<file path="src/rtl/mem_access_unit.sv">
// Load/store interface between the EX/MEM stage and the data cache.
// Issues a single dcache request per op, stalls the pipeline until the response, and aligns/extends load data.
module mem_access_unit (
    input  logic        clk,
    input  logic        rst,
    input  logic        mem_read_in,
    input  logic        mem_write_in,
    input  logic [2:0]  funct3_in,
    input  logic [31:0] alu_addr_in,
    input  logic [31:0] rs2_data_in,
    input  logic        advance_in,
    output logic        data_read,
    output logic        data_write,
    output logic [31:0] data_addr,
    output logic [3:0]  data_mbe,
    output logic [31:0] data_wdata,
    input  logic [31:0] data_rdata,
    input  logic        data_resp,
    output logic        mem_stall,
    output logic [31:0] load_data_out
);

    localparam logic [1:0] IDLE = 2'd0;
    localparam logic [1:0] BUSY = 2'd1;
    localparam logic [1:0] DONE = 2'd2;

    localparam logic [2:0] F3_B  = 3'b000;
    localparam logic [2:0] F3_H  = 3'b001;
    localparam logic [2:0] F3_BU = 3'b100;
    localparam logic [2:0] F3_HU = 3'b101;

    logic [1:0]  state;
    logic [1:0]  state_next;
    logic        op_present;
    logic        is_load;
    logic        requesting;
    logic        accept;
    logic [1:0]  off;
    logic [7:0]  byte_sel;
    logic [15:0] half_sel;
    logic [31:0] load_ext;
    logic [31:0] load_reg;

    assign op_present = mem_read_in | mem_write_in;
    // A simultaneous read+write is a store only.
    assign is_load    = mem_read_in & ~mem_write_in;
    assign requesting = ((state == IDLE) && op_present) || (state == BUSY);
    assign accept     = requesting && data_resp;
    assign off        = alu_addr_in[1:0];

    assign data_read     = requesting & is_load;
    assign data_write    = requesting & mem_write_in;
    assign mem_stall     = requesting;
    assign data_addr     = {alu_addr_in[31:2], 2'b00};
    assign load_data_out = load_reg;

    // A zero-wait response in the request cycle goes straight to DONE so the op still takes one stall cycle.
    always_comb begin
        state_next = state;
        case (state)
            IDLE: if (op_present) state_next = data_resp ? DONE : BUSY;
            BUSY: if (data_resp) state_next = DONE;
            DONE: if (advance_in) state_next = IDLE;
            default: state_next = IDLE;
        endcase
    end

    always_comb begin
        data_mbe   = 4'b1111;
        data_wdata = rs2_data_in;
        case (funct3_in)
            F3_B: begin
                data_wdata = {4{rs2_data_in[7:0]}};
                if (mem_write_in) data_mbe = 4'b0001 << off;
            end
            F3_H: begin
                data_wdata = {2{rs2_data_in[15:0]}};
                if (mem_write_in) data_mbe = 4'b0011 << {off[1], 1'b0};
            end
            default: ;
        endcase
    end

    always_comb begin
        case (off)
            2'd0:    byte_sel = data_rdata[7:0];
            2'd1:    byte_sel = data_rdata[15:8];
            2'd2:    byte_sel = data_rdata[23:16];
            default: byte_sel = data_rdata[31:24];
        endcase
        half_sel = off[1] ? data_rdata[31:16] : data_rdata[15:0];
        case (funct3_in)
            F3_B:    load_ext = {{24{byte_sel[7]}}, byte_sel};
            F3_BU:   load_ext = {24'd0, byte_sel};
            F3_H:    load_ext = {{16{half_sel[15]}}, half_sel};
            F3_HU:   load_ext = {16'd0, half_sel};
            default: load_ext = data_rdata;
        endcase
    end

    always_ff @(posedge clk) begin
        if (rst) begin
            state    <= IDLE;
            load_reg <= '0;
        end else begin
            state <= state_next;
            if (accept) load_reg <= is_load ? load_ext : '0;
        end
    end

endmodule

</file>
<file path="config.mk">
export PLATFORM = asap7
export DESIGN_NAME = mem_access_unit
export DESIGN_NICKNAME = d
export VERILOG_FILES = /design/src/rtl/mem_access_unit.sv
export SDC_FILE = /design/constraint.sdc
export NUM_CORES = 1
export LEC_CHECK = 0
export ABC_AREA = 1
export BUFFER_PORTS_ARGS = -buffer_cell BUFx4_ASAP7_75t_R
export CAP_MARGIN = 20
export CORE_MARGIN = 1.2
export CORE_UTILIZATION = 50
export CORNER = BC
export DETAILED_ROUTE_END_ITERATION = 12
export GPL_ROUTABILITY_DRIVEN = 0
export PLACE_DENSITY = 0.88
export RECOVER_POWER = 25
export SYNTH_ARGS = -nofsm -noshare
export SYNTH_HDL_FRONTEND = slang
export SYNTH_SLANG_ARGS = --single-unit
</file>
<file path="constraint.sdc">
# times in ps, capacitances in fF
create_clock -name clk -period 400 [get_ports clk]
set_input_delay 60 -clock clk [delete_from_list [all_inputs] [get_ports clk]]
set_output_delay 60 -clock clk [all_outputs]
set_load 10 [all_outputs]
</file>
; ---- After elaboration in Yosys (flattened, before gate mapping)
; Cells that the tools add are included.
[totals]
register_bits = 34
wordCells = 39
[op_classes]
n_shift = 2
muxes = 13
reduce_logical = 7
bitwise = 5
n_eq_ne = 10
[op_table]
columns = cell, n
row1 = $pmux 32 s4, 1
row2 = $pmux 32 s2, 1
row3 = $mux 32, 1
row4 = $pmux 8 s3, 1
row5 = $mux 16, 1
row6 = $mux 2, 4
row7 = $mux 4, 2
row8 = $pmux 4 s2, 1
row9 = $eq 3x3->1 const B, 2
row10 = $ne 2x2->1 const B, 3
row11 = $pmux 2 s3, 1
row12 = $eq 2x1->1 const B, 2
row13 = $eq 2x2->1 const B, 2
row14 = $logic_not 2->1, 2
row15 = $shl 1x2->4 const A, 1
row16 = $shl 2x2->4 const A, 1
row17 = $and 1x1->1, 3
row18 = $eq 3x1->1 const B, 1
row19 = $logic_not 3->1, 1
row20 = $reduce_and 3->1, 1
row21 = $logic_and 1x1->1, 2
row22 = $logic_or 1x1->1, 1
row23 = $not 1->1, 1
row24 = $or 1x1->1, 1

; ---- Depth between registers and ports, before layout
; Gate-level depths: netlist of run 1.
[logic_depth]
word_depth = 4
mapped_depth = 9
ltp_nobuf = 8

; ---- Worst setup path before layout of run 1
; Ideal clock, no wire load.
[synth_timing]
kind = in2out
startpoint = in funct3_in[1]
endpoint = out data_wdata[29]
setup_slack_ps = 140.1
cell_stages = 5
arrival_time_ps = 199.9
n_path_buf = 2
path_cell_list = BUFx3 NOR2x1 INVx1 BUFx2 AO221x1
[synth_between]
elab_chain_cells = 2
elab_cells_between_ends = 3
classes_between = eq/ne (1) / mux (1) / reduce/logical (1)
[synth_lines]
columns = element, line_no
row1 = "start, declared", 8  ; input logic [2:0] funct3_in,
row2 = $eq 3x1->1 or $logic_not 3->1 (tied branches), 71  ; case (funct3_in)
row3 = $pmux 32 s2 *, 71
row4 = "end, declared", 16  ; output logic [31:0] data_wdata,
; Every way passes the cells marked *; elsewhere a longest branch is shown, timed or not.

; ---- Worst setup path in the final report of run 1
[layout_timing]
startpoint = in funct3_in[1]
endpoint = out data_mbe[0]
[layout_between]
elab_chain_cells = 2
elab_cells_between_ends = 3
classes_between = eq/ne (1) / mux (1) / reduce/logical (1)
[layout_lines]
columns = element, line_no
row1 = $eq 3x1->1 or $logic_not 3->1 (tied branches), 71
row2 = $pmux 4 s2 *, 71
row3 = "end, declared", 15  ; output logic [3:0] data_mbe,
; Marked as above.

==> flow_summary.yaml, run 1 <==
final_layout:
  nFillCells: 514
  num_antenna_cells: 0
  drive_above_1_share: 0.4100
  finish.net_count: 627
  synthToLayoutAreaGrowth_pct: 26.80
  fin_cells: 590
  regArea_um2: 9.914
  multi_input_area_um2: 27.96
flow_run:
  drv_cap: 0
die:
  fp.dieH_um: 11.95
  io_pins: 208
  row_count: 34
  design.die.area_um2: 142.8
  start_util: 0.5226
  die_w_um: 11.95
  core_area_um2: 87.25
timing:
  finalSetupTns_ps: 0
  slew_headroom: 0.4957
  hold_viol: 0
  rsz0062_at_grt: "no"
  worstMarginPinSlew_ps: 161.4
  fin_crit_sh: 0.8339
  slew_violations: 0
  timing.fmax_mhz: 2998
  setup_ws_ps: 66.43
  setup_viol: 0
  finalWorstPathRequiredPeriod_ps: 333.6
  clock_skew_ps: 3.088
route:
  drcViolationCount: 0
  drt_first_pass_iters: 4
  wire_per_inst_um: 1.905
  drt_wl_total_um: 1124
  avgViaCountPerCell: 6.605
  postRouteAntennaNets: 0
  vias: 3897
  drtIter0Drc: 96
yosys:
  ys_seq_area_frac: 0.2175
  synth-seq-cells: 34
  synth_top_cell_area_share: 0.2175
  syn_avg_cell_area_um2: 0.1055
  ys_warn_count: 1
  syn-cell-area_um2: 45.59
  synthCells: 432
  ys_top_cells_by_area: "DFFHQNx1 (22%), AO21x1 (10%), AOI21x1 (10%)"
  yosysTopAreaCell: "DFFHQNx1"
  yosysUniqueCellTypes: 25
global_route:
  grt-ovfl-total: 0
  grt_pass1_wl_um: 1788
  grt_pass1_vias: 3854
  grt_max_degree: 37
  grt_usage: 0.09658
clock_tree:
  clk_path_buf_depth: 2
  cts_resized: 0
  cts_root_buffer: "BUFx2"
  clk_latency_ps: 38
  numCtsBuffers: 5
  post-cts-setup-buffers: 0
  cts_hold_buffers: 0
  cts_max_level: 2
  clkTransAtPathRegs_ps: 25
  cts_tree: "built"
  cts.sink_count: 34
hold_path:
  worstHoldPathCells: 1
  worstHoldPathType: "flip-flop to flip-flop"
  min_from: "state[1]"
worst_setup_path:
  path_class: "input port to output pin"
  path_cells: "BUFx4, NOR2x1, INVx1, AO21x1, AO21x1, BUFx4"
  arrival_ps: 274
  startpoint: "funct3_in[1]"
  timing.rr.start: "state[1]"
  reg2reg_depth: 7
  path_max_fanout: 36
  slowest_delay_ps: 58
  slowest_stage: "INVx1"
  worstSetupStartpointType: "input port"
  required_ps: 340
  end_kind: "output pin"
pwr:
  cellLeakagePower_nw: 37.58
  seqPwrFrac: 0.339
  ir_worst_vdd_mv: 2.048
  pwr-share-comb: 0.486
  switching_share: 0.4093
  clock_power_share: 0.175
  switching_power_mw: 0.1614
  p_int_mw: 0.2329
  power_density_nw_per_um2: 6821
outcome:
  outcome: "complete, no violations"
placed_design:
  hpwl_um: 939.4
  io_buffers: 145
  dp.cells: 583
  pre_cts_ws_ps: 68.35
## placed cells by master, fill, tap and decap left out, types with 8 or more instances in the layout
master,Yosys,layout
AO221x1,8,8
BUFx2,58,8
NOR2x1,19,19
DFFHQNx1,34,34
OA21x2,9,9
AOI21x1,39,39
AO21x1,54,54
AND2x2,43,43
NAND2x1,46,46
INVx1,52,52
AND3x1,10,10
BUFx4,0,142
OAI21x1,38,38
## synthesized netlist by cell type
master / instances
NOR2x2: 2
INVx2: 2
OAI21x1: 38
AOI21x1: 39
BUFx2: 58
BUFx6f: 1
BUFx3: 3
INVx1: 52
TIELOx1: 1
AND3x1: 10
DFFHQNx1: 34
AOI211x1: 4
AND2x2: 43
BUFx12f: 2
XOR2x2: 1
OA21x2: 9
OA22x2: 1
INVx6: 1
NAND2x2: 2
AO21x1: 54
NOR3x1: 1
NAND2x1: 46
AO221x1: 8
NOR2x1: 19
AND4x1: 1
## critical path: cells and delay by family
kind	cells	cell delay, ps
AO/OA/AOI/OAI	2	46
AND/OR/NAND/NOR	1	48
buffers and inverters	3	111
## path summary, 6_finish.rpt
kind,endpoint,slack (ps)
max,data_mbe[0],66
min,state[0],45
max reg2reg,load_data_out[8],170
min reg2reg,state[0],45
## cells by family after synthesis
group / count (synthesis) / share of synthesized area
buffers and inverters: 119 / 0.1682
and+or+nand+nor: 124 / 0.2450
DFF: 34 / 0.2175
other: 1 / 0.0009594
AOI/OAI and AO/OA: 153 / 0.3649
xor gates and xnor gates: 1 / 0.003518
## routing by layer
metal	wire length, um	vias up	global-route usage
M1	-	1539	-
M2	350	1930	0.1867
M3	501	314	0.1830
M4	198	108	0.07212
M5	73	6	0.03310
M6	0	0	0.001351
M7	0	-	0
## sequential cells by signal (all words and copies together) (netlist names)
| signal | flops |
|---|---|
| load_data_out | 32 |
| state | 2 |
## through the flow
step / util / power, mW / cell area [um2] / hold WS, ps
floorplan: - / 0.3035 / 45.64 / 39.51
global placement: 0.6573 / 0.3299 / 57.34 / 42.00
detailed placement: 0.6573 / 0.3310 / 57.34 / 43.23
CTS: 0.6636 / 0.3957 / 57.90 / 44.52
global route: 0.6626 / 0.4042 / 57.81 / 46.73
finish: 0.6626 / 0.3943 / 57.81 / 44.79
## power groups by stage
stage / combinational [mW] / clock [mW] / sequential [mW]
2_1_floorplan: 0.165 / 0 / 0.139
3_3_place_gp: 0.191 / 0 / 0.139
3_5_place_dp: 0.192 / 0 / 0.139
4_1_cts: 0.192 / 0.0696 / 0.134
5_1_grt: 0.197 / 0.0729 / 0.134
6_report: 0.192 / 0.0691 / 0.134
## final cells by class
cell class	count	share of cell area
well taps	68	0.03430
flip-flops and latches	34	0.1715
repair buffers	146	0.2560
multi-input cells	278	0.4837
clock buffers	6	0.008323
tie cells	2	0.001513
inverters	55	0.04338
clock inverters	1	0.001261
Note: power is estimated with default switching activity, not from simulation.
==> run 2: changes to the inputs <==
CORE_UTILIZATION = 42   (was 50)
PLACE_DENSITY = 0.79   (was 0.88)
clock period = 285 ps   (was 400 ps; I/O delays follow)
==> flow_summary.yaml, run 2 (synthesis gave the netlist of run 1 again) <==
timing:
  worstMarginPinSlew_ps: 113.1
  setup_ws_ps: 59.62
  finalSetupTns_ps: 0
  slew_headroom: 0.6466
  finalWorstPathRequiredPeriod_ps: 225.4
  slew_violations: 0
  hold_viol: 0
  fin_crit_sh: 0.7908
  rsz0062_at_grt: "no"
  clock_skew_ps: 2.710
  timing.fmax_mhz: 4437
  setup_viol: 0
route:
  vias: 3950
  wire_per_inst_um: 1.987
  drt_first_pass_iters: 4
  drtIter0Drc: 65
  avgViaCountPerCell: 6.507
  drt_wl_total_um: 1206
  postRouteAntennaNets: 0
  drcViolationCount: 0
pwr:
  clock_power_share: 0.233
  p_int_mw: 0.3690
  seqPwrFrac: 0.313
  switching_share: 0.3849
  cellLeakagePower_nw: 38.69
  pwr-share-comb: 0.454
  power_density_nw_per_um2: 10130
  ir_worst_vdd_mv: 3.041
  switching_power_mw: 0.2309
outcome:
  outcome: "complete, no violations"
clock_tree:
  cts_root_buffer: "BUFx2"
  clkTransAtPathRegs_ps: 24
  cts_max_level: 2
  cts_tree: "built"
  clk_latency_ps: 38
  post-cts-setup-buffers: 0
  numCtsBuffers: 5
  cts_resized: 0
  clk_path_buf_depth: 2
  cts.sink_count: 34
  cts_hold_buffers: 0
global_route:
  grt_usage: 0.08818
  grt_max_degree: 36
  grt_pass1_wl_um: 1895
  grt-ovfl-total: 0
  grt_pass1_vias: 3963
worst_setup_path:
  reg2reg_depth: 8
  end_kind: "output pin"
  path_max_fanout: 18
  path_class: "input port to output pin"
  slowest_delay_ps: 37
  timing.rr.start: "state[1]"
  arrival_ps: 183
  worstSetupStartpointType: "input port"
  r2r_setup_slack_ps: 85
  r2r-end: "load_data_out[17]"
  path_cells: "BUFx4, NOR2x1, INVx1, AO21x1, AO21x1, BUFx4"
  required_ps: 242
  slowest_stage: "INVx1"
final_layout:
  fin_cells: 607
  drive_above_1_share: 0.4200
  layout_commonest_cell: "BUFx4"
  synthToLayoutAreaGrowth_pct: 29.87
  post-route-cell-area_um2: 59.21
  layout_common_cells: "BUFx4 (142), AO21x1 (54), INVx1 (52), NAND2x1 (46), AND2x2 (43)"
  largest_reg_flops: 32
  finish.net_count: 636
  num_antenna_cells: 0
die:
  start_util: 0.4286
  fp.dieH_um: 12.82
  die_w_um: 12.82
  row_count: 38
  io_pins: 208
  design.die.area_um2: 164.3
  core_area_um2: 106.4
hold_path:
  worstHoldPathType: "input port to flip-flop"
  worstHoldPathCells: 2
  whs_endpoint: "load_data_out[23]"
  min_from: "rst"
placed_design:
  hpwl_um: 998.5
  io_buffers: 145
  placed_area_um2: 58.42
  dp.cells: 600
  pre_cts_ws_ps: 56.52
flow_run:
  drv_cap: 0
run 2: changes by cell type in the layout (fill, tap and decap cells not counted):
cell and change:
BUFx2 +1, BUFx24 +1, BUFx3 +8, BUFx4f -1, BUFx6f +1, INVx3 -1
run 2: layer usage:
layer	wire, um	track usage	share of wire
M7	0	0	0
M6	0	0.001909	0
M5	73	0.03166	0.061
M4	176	0.05831	0.15
M3	542	0.1669	0.45
M2	412	0.1754	0.34
run 2: power by group through the flow:
stage | clock, mW | combinational, mW | sequential, mW
after floorplan | 0 | 0.231 | 0.195
after global placement | 0 | 0.271 | 0.195
after detailed placement | 0 | 0.273 | 0.195
after CTS | 0.141 | 0.274 | 0.188
after global routing | 0.146 | 0.281 | 0.188
final | 0.140 | 0.272 | 0.188
run 2: worst max-delay path: cells and delay by family:
family | cells | cell delay (ps)
AND/OR/NAND/NOR | 1 | 13
buffers and inverters | 3 | 79
AO/OA/AOI/OAI | 2 | 45
run 2: how the worst max path moves through the flow:
stage	start	endpoint	slack (ps)	cells after the start
global placement	alu_addr_in[1]	load_data_out[21]	61	9
finish	funct3_in[1]	data_mbe[0]	60	6
detailed placement	alu_addr_in[1]	load_data_out[29]	57	9
floorplan	funct3_in[1]	data_wdata[29]	60	5
global route	funct3_in[1]	data_mbe[3]	56	6
CTS	funct3_in[1]	data_mbe[0]	61	6
run 2: cell type report:
class                           count  area (um2)
Sequential cell                    34       9.914
Tie cell                            2     0.08748
Fill cell                         610       47.17
Timing Repair Buffer              155       15.64
Inverter                           55       2.508
Multi-Input combinational cell    278       27.96
Tap cell                           76       2.216
Clock buffer                        7      0.8748
run 2: metrics by stage:
| stage | power, mW | util | hold slack (ps) |
|---|---|---|---|
| after floorplan | 0.4259 | - | 39.51 |
| after global placement | 0.4662 | 0.5492 | 42.25 |
| after detailed placement | 0.4679 | 0.5492 | 41.80 |
| after CTS | 0.6018 | 0.5574 | 35.23 |
| after global routing | 0.6149 | 0.5566 | 34.17 |
| final | 0.6000 | 0.5566 | 34.58 |
